$ cat src/rtl/inv_quan_pkg.sv
// Shared definitions for the inverse quantiser stream block.
// Contents:
//   DEFAULT_TBL   - reconstruction levels for the 4-bit code / 16-bit level configuration
//   default_level - reset value for table entry i at any CODE_W/OUT_W; configurations
//                   other than 4/16 fall back to a linear ramp (i << (OUT_W-CODE_W))
package inv_quan_pkg;

  localparam int DEF_CODE_W = 4;
  localparam int DEF_OUT_W  = 16;

  localparam logic [15:0] DEFAULT_TBL [16] = '{
    16'h0000, 16'h3AF9, 16'h51A8, 16'h6069, 16'h6BD7, 16'h74F2, 16'h7B04, 16'h7E7F,
    16'h7FF7, 16'h8179, 16'h851C, 16'h8B7B, 16'h9511, 16'hA195, 16'hB2CE, 16'hC7CA
  };

  // Returns a 64-bit value; callers truncate it to OUT_W.
  function automatic logic [63:0] default_level(input int i, input int code_w, input int out_w);
    logic [3:0] idx;
    idx = i[3:0];
    if (code_w == DEF_CODE_W && out_w == DEF_OUT_W)
      return {48'd0, DEFAULT_TBL[idx]};
    return 64'(i) << (out_w - code_w);
  endfunction

endpackage

$ cat src/rtl/inv_quan_tbl.sv
// One channel's reconstruction level table: 2**CODE_W entries of OUT_W bits.
// Ports:
//   clk, reset      - clock, synchronous active-high reset (reloads the defaults)
//   i_we            - write strobe; the entry changes at this rising edge
//   i_waddr/i_wdata - write entry and data
//   i_raddr         - asynchronous read address
//   o_rdata         - read data; shows the pre-write value during a write cycle
module inv_quan_tbl
  import inv_quan_pkg::*;
#(
  parameter int CODE_W = 4,
  parameter int OUT_W  = 16
) (
  input  logic              clk,
  input  logic              reset,
  input  logic              i_we,
  input  logic [CODE_W-1:0] i_waddr,
  input  logic [OUT_W-1:0]  i_wdata,
  input  logic [CODE_W-1:0] i_raddr,
  output logic [OUT_W-1:0]  o_rdata
);

  localparam int DEPTH = 2 ** CODE_W;

  logic [OUT_W-1:0] r_mem [DEPTH];

  always_ff @(posedge clk) begin
    if (reset) begin
      for (int i = 0; i < DEPTH; i++)
        r_mem[i] <= OUT_W'(default_level(i, CODE_W, OUT_W));
    end else if (i_we) begin
      r_mem[i_waddr] <= i_wdata;
    end
  end

  assign o_rdata = r_mem[i_raddr];

endmodule

$ cat src/rtl/inv_quan_stream.sv
// Pipelined, multi-channel inverse quantiser with a valid/ready stream interface.
// Maps each CODE_W-bit code to an OUT_W-bit level taken from a per-channel table.
// Ports:
//   clk, reset                    - clock, synchronous active-high reset
//   in_valid/in_ready             - input handshake
//   in_code/in_ch/in_signed       - code, channel, two's-complement output select
//   out_valid/out_ready           - output handshake
//   out_level/out_ch              - reconstruction level and its channel
//   tbl_we/tbl_ch/tbl_addr/tbl_wdata - runtime table write port
//   illegal_ch                    - sticky flag: an out-of-range channel was seen
// Pipeline: S1 holds the accepted beat, the table lookup happens on the S1->S2
// transfer, and S2 drives the outputs. Latency is 2 cycles, throughput 1 beat/cycle.
module inv_quan_stream
  import inv_quan_pkg::*;
#(
  parameter int CODE_W = 4,
  parameter int OUT_W  = 16,
  parameter int NUM_CH = 2,
  parameter int CH_W   = (NUM_CH > 1) ? $clog2(NUM_CH) : 1
) (
  input  logic              clk,
  input  logic              reset,
  input  logic              in_valid,
  output logic              in_ready,
  input  logic [CODE_W-1:0] in_code,
  input  logic [CH_W-1:0]   in_ch,
  input  logic              in_signed,
  output logic              out_valid,
  input  logic              out_ready,
  output logic [OUT_W-1:0]  out_level,
  output logic [CH_W-1:0]   out_ch,
  input  logic              tbl_we,
  input  logic [CH_W-1:0]   tbl_ch,
  input  logic [CODE_W-1:0] tbl_addr,
  input  logic [OUT_W-1:0]  tbl_wdata,
  output logic              illegal_ch
);

  // One extra bit so NUM_CH == 2**CH_W is representable in the range compare.
  localparam logic [CH_W:0] NUM_CH_X = (CH_W + 1)'(NUM_CH);

  logic              r_s1_valid;
  logic [CODE_W-1:0] r_s1_code;
  logic [CH_W-1:0]   r_s1_ch;
  logic              r_s1_signed;
  logic              r_s2_valid;
  logic [OUT_W-1:0]  r_s2_level;
  logic [CH_W-1:0]   r_s2_ch;
  logic              r_illegal;

  logic              w_s1_adv;
  logic              w_s2_adv;
  logic              w_in_ill;
  logic              w_tbl_ill;
  logic              w_s1_ill;
  logic [OUT_W-1:0]  w_rd [NUM_CH];
  logic [OUT_W-1:0]  w_level;
  logic [OUT_W-1:0]  w_s2_level_d;

  assign w_s2_adv = ~r_s2_valid | out_ready;
  assign w_s1_adv = ~r_s1_valid | w_s2_adv;
  assign in_ready = w_s1_adv;

  assign w_in_ill  = {1'b0, in_ch}   >= NUM_CH_X;
  assign w_tbl_ill = {1'b0, tbl_ch}  >= NUM_CH_X;
  assign w_s1_ill  = {1'b0, r_s1_ch} >= NUM_CH_X;

  // Out-of-range channels match no table and therefore never get written.
  for (genvar g = 0; g < NUM_CH; g++) begin : g_tbl
    logic w_we;
    assign w_we = tbl_we & (tbl_ch == CH_W'(g));

    inv_quan_tbl #(
      .CODE_W (CODE_W),
      .OUT_W  (OUT_W)
    ) u_tbl (
      .clk     (clk),
      .reset   (reset),
      .i_we    (w_we),
      .i_waddr (tbl_addr),
      .i_wdata (tbl_wdata),
      .i_raddr (r_s1_code),
      .o_rdata (w_rd[g])
    );
  end

  always_comb begin
    w_level = '0;
    for (int c = 0; c < NUM_CH; c++) begin
      if (r_s1_ch == CH_W'(c))
        w_level = w_rd[c];
    end
  end

  // An illegal channel yields exactly zero; the sign inversion applies to real levels only.
  assign w_s2_level_d = w_s1_ill ? '0 : (w_level ^ {r_s1_signed, {(OUT_W-1){1'b0}}});

  always_ff @(posedge clk) begin
    if (reset) begin
      r_s1_valid  <= 1'b0;
      r_s1_code   <= '0;
      r_s1_ch     <= '0;
      r_s1_signed <= 1'b0;
      r_s2_valid  <= 1'b0;
      r_s2_level  <= '0;
      r_s2_ch     <= '0;
      r_illegal   <= 1'b0;
    end else begin
      if (w_s1_adv) begin
        r_s1_valid <= in_valid;
        if (in_valid) begin
          r_s1_code   <= in_code;
          r_s1_ch     <= in_ch;
          r_s1_signed <= in_signed;
        end
      end
      // S2 data only moves when a new beat arrives, so it holds while stalled.
      if (w_s2_adv) begin
        r_s2_valid <= r_s1_valid;
        if (r_s1_valid) begin
          r_s2_level <= w_s2_level_d;
          r_s2_ch    <= r_s1_ch;
        end
      end
      if ((in_valid & w_s1_adv & w_in_ill) | (tbl_we & w_tbl_ill))
        r_illegal <= 1'b1;
    end
  end

  assign out_valid  = r_s2_valid;
  assign out_level  = r_s2_level;
  assign out_ch     = r_s2_ch;
  assign illegal_ch = r_illegal;

endmodule

$ cat config.mk
export PLATFORM = asap7
export DESIGN_NAME = inv_quan_stream
export DESIGN_NICKNAME = d
export VERILOG_FILES = /design/src/rtl/inv_quan_pkg.sv /design/src/rtl/inv_quan_tbl.sv /design/src/rtl/inv_quan_stream.sv
export SDC_FILE = /design/constraint.sdc
export NUM_CORES = 1
export LEC_CHECK = 0
export BUFFER_PORTS_ARGS = -buffer_cell BUFx3_ASAP7_75t_R
export CORE_UTILIZATION = 55
export CORNER = BC
export DETAILED_ROUTE_END_ITERATION = 10
export PLACE_DENSITY = 0.74
export SLEW_MARGIN = 40
export SYNTH_ARGS = -nofsm -noshare
export SYNTH_HDL_FRONTEND = slang
export SYNTH_SLANG_ARGS = --single-unit
$ cat constraint.sdc
# times in ps, capacitances in fF
create_clock -name clk -period 585 [get_ports clk]
set_clock_uncertainty 20 [all_clocks]
set_input_delay 87.75 -clock clk [delete_from_list [all_inputs] [get_ports clk]]
set_output_delay 87.75 -clock clk [all_outputs]
set_load 2 [all_outputs]
==> results.sh, run 1 <==
export IMPL_grt_first_pass_wirelength_um=14300
export IMPL_required_ps=632
export IMPL_place_congestion=0.606
export IMPL_dp_cells=3131
export IMPL_grt_usage=0.143
export IMPL_setup_worst_path_end_class="flip-flop"
export IMPL_status="finished, final reports clean"
export IMPL_slew_headroom=0.288
export IMPL_rsz0062_at_grt="no"
export IMPL_setup_viol_count_final=0
export IMPL_rr_endpoint="out_level[15]"
export IMPL_timing_final_crit_share=0.657
export IMPL_die_area_um2=805
export IMPL_nets=2959
export IMPL_regToRegSetupSlack_ps=201
export IMPL_port_buffers=50
export IMPL_synth_seq_cells=541
export IMPL_synth_ff_type="DFFHQNx1"
export IMPL_synth_top_area_share=0.413
export IMPL_ys_warnings_count=1
export IMPL_overflow=0
export IMPL_start_util=0.555
export IMPL_grt_max_degree=140
export IMPL_clock_path_buffers=3
export IMPL_wl_m3_um=4980
export IMPL_netlist_area_um2=382
export IMPL_async_flop_share=0
export IMPL_worstMarginPinSlew_ps=228
export IMPL_grt_pass1_vias=24000
export IMPL_dr_total_vias=28400
export IMPL_post_cts_resized=0
export IMPL_drt_iter0_markers=789
export IMPL_wl_m2_um=3350
export IMPL_path_class="flip-flop to flip-flop"
export IMPL_wl_um=9880
export IMPL_holdPathEnd="r_s1_ch"
export IMPL_synth_area_top_cells="DFFHQNx1 41%, OA21x2 13%, OR3x1 8.9%"
export IMPL_clock_latency_ps=80
export IMPL_final_cells=3190
export IMPL_rr_worst_depth=7
export IMPL_die_w_um=28.4
export IMPL_drc_errors=0
export IMPL_finalHoldViolCount=0
export IMPL_slew_violations=0
export IMPL_final_antenna_net_count=0
export IMPL_syn_nets=3142
export IMPL_first_pass_iters=6
export IMPL_cts_tree="done"
export IMPL_startpoint_type="flip-flop"
export IMPL_final_setup_tns_ps=0
export IMPL_netlist_instances=3110
export IMPL_h_tree_depth=1
export IMPL_core_area_um2=689
export IMPL_yosysUniqueCellTypes=26
export IMPL_power_density_nw_per_um2=7320
export IMPL_hold_class="input pin to flip-flop"
export IMPL_cp_arrival_ps=431
export IMPL_synth_area_per_cell_um2=0.123
export IMPL_min_path_cells=2
export IMPL_fp_row_count=97
export IMPL_die_h_um=28.4
export IMPL_drive_gt1_frac=0.319
export IMPL_ioPinCount=52
export IMPL_m4_length_um=1310
export IMPL_fin_area_um2=389
export IMPL_fmax_mhz=2600
export IMPL_dp_hpwl_um=5960
export IMPL_ys_seq_area_frac=0.413
export IMPL_synth_area_leader_cell="DFFHQNx1"
export IMPL_worstPathMaxFanout=35
export IMPL_vias_per_cell=8.90
export IMPL_ir_drop_mv=3.60
export IMPL_cts_root_buffer="BUFx8"
export IMPL_min_from="in_ch"
export IMPL_clk_pin_slew_worst_paths_ps=18
export IMPL_cap_violations=0
export IMPL_cts_sinks=541
export IMPL_diodes=0
export IMPL_syn_to_final_growth_pct=1.61
export IMPL_finalCriticalPeriod_ps=384
export IMPL_cts_made_buffers=28
export IMPL_leakagePower_nw=270
export IMPL_dpl_cell_area_um2=374
export IMPL_wire_per_inst_um=3.10
-- worst max-delay path: stages (launching register included) --
cell and delay [ps]:
DFFHQNx1 97, INVx1 53, BUFx6f 34, OA211x2 43, OR3x1 22, AO33x2 31, OR5x1 36, NAND3x1 11
-- cell families after synthesis --
kind of cell	synth area share
flip-flops	0.413
other	0.000114
AND/OR/NAND/NOR	0.191
buffers and inverters	0.106
AO/OA/AOI/OAI	0.291
-- area by class of cell --
| class | instances | area [um^2] |
|---|---|---|
| inverters | 399 | 17.5 |
| clock buffers | 44 | 11.3 |
| fillers | 3510 | 300 |
| clock inverters | 6 | 1.08 |
| repair buffers | 85 | 9.61 |
| well taps | 243 | 7.09 |
| multi-input cells | 1871 | 184 |
| tie cells | 1 | 0.0437 |
| flip-flops and latches | 541 | 158 |
-- power by group --
part           switching (mW)  internal (mW)  leakage [nW]  total, mW
combinational           0.200          0.146           180      0.346
sequential             0.0176           1.42          78.6       1.43
clock                   0.513          0.551          11.7       1.06
total                   0.731           2.11           270       2.84
-- cells in the mapped netlist, types with 17 or more instances --
master    count
AND2x2       27
AND3x1      101
AO21x1      131
AO33x2       17
BUFx2       258
BUFx3        33
DFFHQNx1    541
INVx1       398
NAND2x1     271
NOR2x1       21
OA211x2     263
OA21x2      475
OAI21x1     152
OR3x1       389
-- layout by cell type, fill, tap and decap left out, drive strengths merged --
cell	count
AND3	101
OA21	475
OR3	391
OAI21	152
OR5	1
AOI21	1
BUF	129
NOR2	21
DFFHQN	541
OR2	15
NAND2	274
CKINVDC	2
OA211	263
AO21	131
INV	403
AND2	27
AOI211	1
AO33	17
NAND3	1
TIELO	1
-- repair_timing --
item,4_1_cts,5_1_grt
setup buffers,0,0
hold buffers,1,0
endpoints found under the hold margin,1,0
-- worst max-delay path by stage --
stage / end / slack, ps / cells after the start
6_report: out_level[15] / 201 / 7
5_1_grt: out_level[15] / 192 / 7
4_1_cts: out_level[15] / 216 / 7
3_5_place_dp: g_tbl[1].u_tbl.r_mem[0][1] / 203 / 8
3_3_place_gp: g_tbl[1].u_tbl.r_mem[0][3] / 202 / 8
2_1_floorplan: g_tbl[0].u_tbl.r_mem[10][11] / 291 / 9
-- registers in the layout (all words and copies together), names as in the netlist, named ones only --
| signal | count |
|---|---|
| g_tbl.u_tbl.r_mem | 512 |
| r_s1_signed | 1 |
| out_valid | 1 |
| out_ch | 1 |
| r_s1_code | 4 |
| r_s1_valid | 1 |
| r_s1_ch | 1 |
| out_level | 16 |
-- per-layer routing --
metal  vias to the layer above  part of all wire  GRT usage
M5                           4             0.024     0.0213
M4                         165              0.13     0.0292
M2                       15900              0.34      0.334
M6                           0           0.00010          0
M3                        2225              0.50      0.305
M1                       10100                 -          -
M7                           -                 0          0
-- metrics by stage --
step                      setup slack [ps]  hold slack, ps   util  power, mW
final                                  201            5.62  0.564       2.84
after global routing                   192            2.96  0.564       2.88
after CTS                              216            3.86  0.561       2.83
after detailed placement               203            22.7  0.543       1.82
after global placement                 202            23.2  0.542       1.82
after floorplan                        291            19.3      -       1.77
Note: power is estimated with default switching activity, not from simulation.
==> inputs of run 2 (changes only) <==
Clock period 585 ps to 375 ps, I/O delays scaled along.
==> run 2 against run 1 <==
Worst hold slack got worse by 4.6 ps. Largest cell class unchanged. Sequential power rose by 56%. Total power rose by 60%. Global-route usage fell by 0.28 points. Via count fell by 0.14%. Critical path type unchanged. Cell count rose by 1.3%. Setup slack got worse by 150 ps. Routed wire length fell by 2.4%. Clock power rose by 68%. Count of clock-buffer cells in the layout did not move. Flip-flop and latch count did not move. Critical endpoint is now out_level[3].
==> results.sh, run 2 (synthesis gave the netlist of run 1 again) <==
export IMPL_cp_slowest_cell="DFFHQNx2"
export IMPL_hold_class="input pin to flip-flop"
export IMPL_core_area_um2=689
export IMPL_setup_worst_path_end_class="flip-flop"
export IMPL_min_from="tbl_wdata[1]"
export IMPL_fin_ws_ps=47.2
export IMPL_multi_input_area_um2=184
export IMPL_hold_buffers=36
export IMPL_place_congestion=0.608
export IMPL_setup_viol_count_final=0
export IMPL_cts_sinks=541
export IMPL_wire_per_inst_um=2.98
export IMPL_first_pass_iters=5
export IMPL_leakagePower_nw=273
export IMPL_nets=3003
export IMPL_dp_cells=3146
export IMPL_timing_final_crit_share=0.874
export IMPL_p_clk_frac=0.390
export IMPL_cts_setup_buffers=0
export IMPL_dp_hpwl_um=5860
export IMPL_finalCriticalPeriod_ps=328
export IMPL_m4_length_um=1290
export IMPL_rr_endpoint="out_level[3]"
export IMPL_cpPeakStageDelay_ps=74
export IMPL_wl_um=9640
export IMPL_clock_path_buffers=3
export IMPL_slew_headroom=0.374
export IMPL_power_density_nw_per_um2=11600
export IMPL_die_w_um=28.4
export IMPL_holdPathEnd="g_tbl[0].u_tbl.r_mem[14][1]"
export IMPL_start_util=0.555
export IMPL_seq_power_share=0.490
export IMPL_grt_usage=0.140
export IMPL_use_m4=0.0287
export IMPL_drt_iter0_markers=749
export IMPL_final_antenna_net_count=0
export IMPL_overflow=0
export IMPL_layout_commonest_cell="DFFHQNx1"
export IMPL_post_place_ws_ps=55.5
export IMPL_clock_latency_ps=80
export IMPL_mostFrequentLayoutCells="539 x DFFHQNx1, 475 x OA21x2, 397 x INVx1"
export IMPL_regToRegSetupSlack_ps=47
export IMPL_port_buffers=50
export IMPL_m2_usage=0.337
export IMPL_startpoint_type="flip-flop"
export IMPL_drive_gt1_frac=0.329
export IMPL_status="finished, final reports clean"
export IMPL_worstPathMaxFanout=26
export IMPL_worstMarginPinSlew_ps=200
export IMPL_vias_per_cell=8.77
export IMPL_h_tree_depth=1
export IMPL_rr_worst_depth=7
export IMPL_clk_pin_slew_worst_paths_ps=20
export IMPL_crit_buf_inv=2
export IMPL_grt_first_pass_wirelength_um=14200
export IMPL_grt_max_degree=130
export IMPL_rsz0062_at_grt="no"
export IMPL_slew_violations=0
export IMPL_finalPower_mw=4.55
export IMPL_die_area_um2=805
export IMPL_cts_made_buffers=28
export IMPL_fmax_mhz=3050
export IMPL_required_ps=425
export IMPL_wl_m3_um=4790
export IMPL_cp_cell_sequence="INVx2 -> BUFx3 -> OA211x2 -> OR3x1 -> AO33x2 -> AO21x1 -> OA21x2"
export IMPL_ioPinCount=52
export IMPL_wl_m2_um=3330
export IMPL_register_area_um2=158
export IMPL_cts_root_buffer="BUFx8"
export IMPL_finalHoldViolCount=0
export IMPL_min_path_cells=2
export IMPL_final_setup_tns_ps=0
export IMPL_cap_violations=0
export IMPL_diodes=0
export IMPL_largest_reg_flops=512
export IMPL_grt_pass1_vias=24200
export IMPL_syn_to_final_growth_pct=2.62
export IMPL_fp_row_count=97
export IMPL_fill_cells=3482
export IMPL_p_comb_frac=0.120
export IMPL_cp_arrival_ps=378
export IMPL_grt_use_m3=0.292
export IMPL_regMostFlops="g_tbl.u_tbl.r_mem"
export IMPL_final_cells=3233
export IMPL_path_class="flip-flop to flip-flop"
export IMPL_top_usage_layer="M2"
export IMPL_die_h_um=28.4
export IMPL_p_switching_mw=1.13
export IMPL_p_sw_frac=0.248
export IMPL_crit_family="compound AO/OA/AOI/OAI gates"
export IMPL_p_int_mw=3.42
export IMPL_cts_tree="done"
export IMPL_ir_drop_mv=6.52
export IMPL_dr_total_vias=28400
export IMPL_drc_errors=0
export IMPL_post_cts_resized=0
==> run 2: worst max path at each step <==
stage                                   end  cells past startpoint  slack (ps)
6_report                       out_level[3]                      7          47
5_1_grt                        out_level[9]                      7          48
4_1_cts                        out_level[9]                      7          57
3_5_place_dp    g_tbl[1].u_tbl.r_mem[14][8]                      7          55
3_3_place_gp    g_tbl[1].u_tbl.r_mem[14][8]                      7          56
2_1_floorplan  g_tbl[0].u_tbl.r_mem[10][11]                      9         112
==> run 2: power by group through the flow <==
stage,combinational (mW),sequential [mW],clock [mW]
after global routing,0.561,2.23,1.83
after CTS,0.536,2.24,1.77
after detailed placement,0.526,2.31,0
after global placement,0.521,2.31,0
after floorplan,0.451,2.30,0
final,0.546,2.23,1.78
==> run 2: layout make-up <==
cell class	instances	share of cell area
Clock inverter	5	0.00111
Timing Repair Buffer	129	0.0322
Inverter	399	0.0446
Tie cell	1	0.000111
Tap cell	243	0.0181
Clock buffer	44	0.0326
Multi-Input combinational cell	1871	0.469
Sequential cell	541	0.402
==> run 2: per-layer routing <==
metal	share of wire	up-vias
M1	-	10200
M2	0.35	15700
M3	0.50	2250
M4	0.13	198
M5	0.024	10
M6	0.00041	0
M7	0	-
==> run 2: metrics by stage <==
step	area, um^2	hold WS, ps	util
CTS	392	0.0237	0.569
global placement	376	25.7	0.545
detailed placement	376	26.5	0.546
finish	392	0.998	0.570
global route	392	0.694	0.570
floorplan	382	19.3	-
==> inputs of run 3 (changes only) <==
Settings changed: CORE_MARGIN set to 3, CORE_UTILIZATION 55 to 40, PLACE_DENSITY 0.74 to unset.
==> run 3 against run 2 <==
Fmax shrank 0.33%. Critical endpoint is now out_level[15]. Total power down 1.2%. Utilization is 15 points lower. Die area is 69% higher. Clock power is 3% lower. Sequential share of layout area decreased by 0.063 points. Worst hold slack better by 3.7 ps. Critical path depth is the same. Routed wire length is 4.8% higher. Via count down 0.32%. Global-route usage shrank 5.5 points.
==> results.sh, run 3 (synthesis gave the netlist of run 1 again) <==
export IMPL_rsz0062_at_grt="no"
export IMPL_first_pass_iters=4
export IMPL_die_h_um=36.9
export IMPL_grt_use_m3=0.177
export IMPL_die_area_um2=1360
export IMPL_dp_hpwl_um=5980
export IMPL_die_w_um=36.9
export IMPL_hold_class="input pin to flip-flop"
export IMPL_cap_violations=0
export IMPL_m2_usage=0.203
export IMPL_startpoint_type="flip-flop"
export IMPL_fmax_mhz=3040
export IMPL_grt_max_degree=130
export IMPL_required_ps=421
export IMPL_finalCriticalPeriod_ps=329
export IMPL_cts_tree="done"
export IMPL_start_util=0.406
export IMPL_path_class="flip-flop to flip-flop"
export IMPL_clock_latency_ps=83
export IMPL_worstMarginPinSlew_ps=192
export IMPL_fp_row_count=113
export IMPL_setup_viol_count_final=0
export IMPL_syn_to_final_growth_pct=2.78
export IMPL_hold_buffers=43
export IMPL_drive_gt1_frac=0.331
export IMPL_use_m4=0.0159
export IMPL_final_setup_tns_ps=0
export IMPL_place_congestion=0.580
export IMPL_final_antenna_net_count=0
export IMPL_register_area_um2=158
export IMPL_drt_iter0_markers=712
export IMPL_post_cts_resized=0
export IMPL_worstPathMaxFanout=42
export IMPL_slew_headroom=0.400
export IMPL_cts_root_buffer="BUFx8"
export IMPL_timing_final_crit_share=0.877
export IMPL_status="finished, final reports clean"
export IMPL_mostFrequentLayoutCells="539 x DFFHQNx1, 475 x OA21x2, 397 x INVx1"
export IMPL_cts_sinks=541
export IMPL_regMostFlops="g_tbl.u_tbl.r_mem"
export IMPL_ioPinCount=52
export IMPL_drc_errors=0
export IMPL_multi_input_area_um2=184
export IMPL_cts_setup_buffers=0
export IMPL_wl_um=10100
export IMPL_port_buffers=50
export IMPL_finalHoldViolCount=0
export IMPL_grt_pass1_vias=24100
export IMPL_top_usage_layer="M2"
export IMPL_slew_violations=0
export IMPL_leakagePower_nw=272
export IMPL_setup_worst_path_end_class="flip-flop"
export IMPL_dr_total_vias=28300
export IMPL_largest_reg_flops=512
export IMPL_cts_made_buffers=28
export IMPL_vias_per_cell=8.62
export IMPL_layout_commonest_cell="DFFHQNx1"
export IMPL_core_area_um2=942
export IMPL_power_density_nw_per_um2=11400
export IMPL_diodes=0
export IMPL_nets=3007
export IMPL_ir_drop_mv=5.48
export IMPL_fin_area_um2=393
export IMPL_fill_cells=4479
export IMPL_h_tree_depth=1
export IMPL_clock_path_buffers=3
export IMPL_clk_pin_slew_worst_paths_ps=18
export IMPL_overflow=0
export IMPL_wire_per_inst_um=3.08
export IMPL_grt_usage=0.0847
export IMPL_grt_first_pass_wirelength_um=14600
export IMPL_cp_arrival_ps=375
export IMPL_dpl_cell_area_um2=377
## run 3: layout make-up
class                      count  area share
multi-input combinational   1871       0.468
sequential                   541       0.402
inverter                     399      0.0445
timing repair buffer         133      0.0312
clock buffer                  47      0.0308
tap                          283      0.0210
clock inverter                 5     0.00241
tie                            1    0.000111
## run 3: final timing paths
kind	slack, ps	start	cells after the start	to
min reg2reg	26	g_tbl[0].u_tbl.r_mem[3][11]	2	g_tbl[0].u_tbl.r_mem[3][11]
min	5	tbl_wdata[9]	3	g_tbl[0].u_tbl.r_mem[14][9]
max reg2reg	46	flip-flop	7	out_level[15]
max	46	flip-flop	7	out_level[15]
## run 3: per-stage QoR
step / cells / worst slack, ps / utilization / total power [mW] / hold WS (ps)
global placement: 3184 / 66.4 / 0.400 / 2.84 / 26.0
detailed placement: 3184 / 65.2 / 0.400 / 2.84 / 26.2
floorplan: 3110 / 112 / - / 2.75 / 19.3
global route: 3280 / 46.7 / 0.417 / 4.58 / 2.34
CTS: 3279 / 63.0 / 0.417 / 4.50 / 5.35
finish: 3280 / 46.1 / 0.417 / 4.50 / 4.70
## run 3: worst max-delay path: stages (launching register included)
cell	delay, ps
DFFHQNx3	67
BUFx6f	32
BUFx6f	33
OA211x2	29
OR3x1	26
AO33x2	34
OR5x1	36
NAND3x1	11
## run 3: metal layers
layer | vias up | routed length, um | part of all wire
M2 | 16100 | 3900 | 0.39
M7 | - | 0 | 0
M3 | 1812 | 4970 | 0.49
M5 | 4 | 223 | 0.022
M4 | 131 | 1010 | 0.099
M6 | 0 | 0 | 0
M1 | 10200 | - | -
## run 3: report_power, final
group | total [mW] | internal, mW | leakage [nW] | switching (mW)
combinational | 0.547 | 0.230 | 181 | 0.317
clock | 1.72 | 0.915 | 12.3 | 0.809
sequential | 2.23 | 2.21 | 78.6 | 0.0188
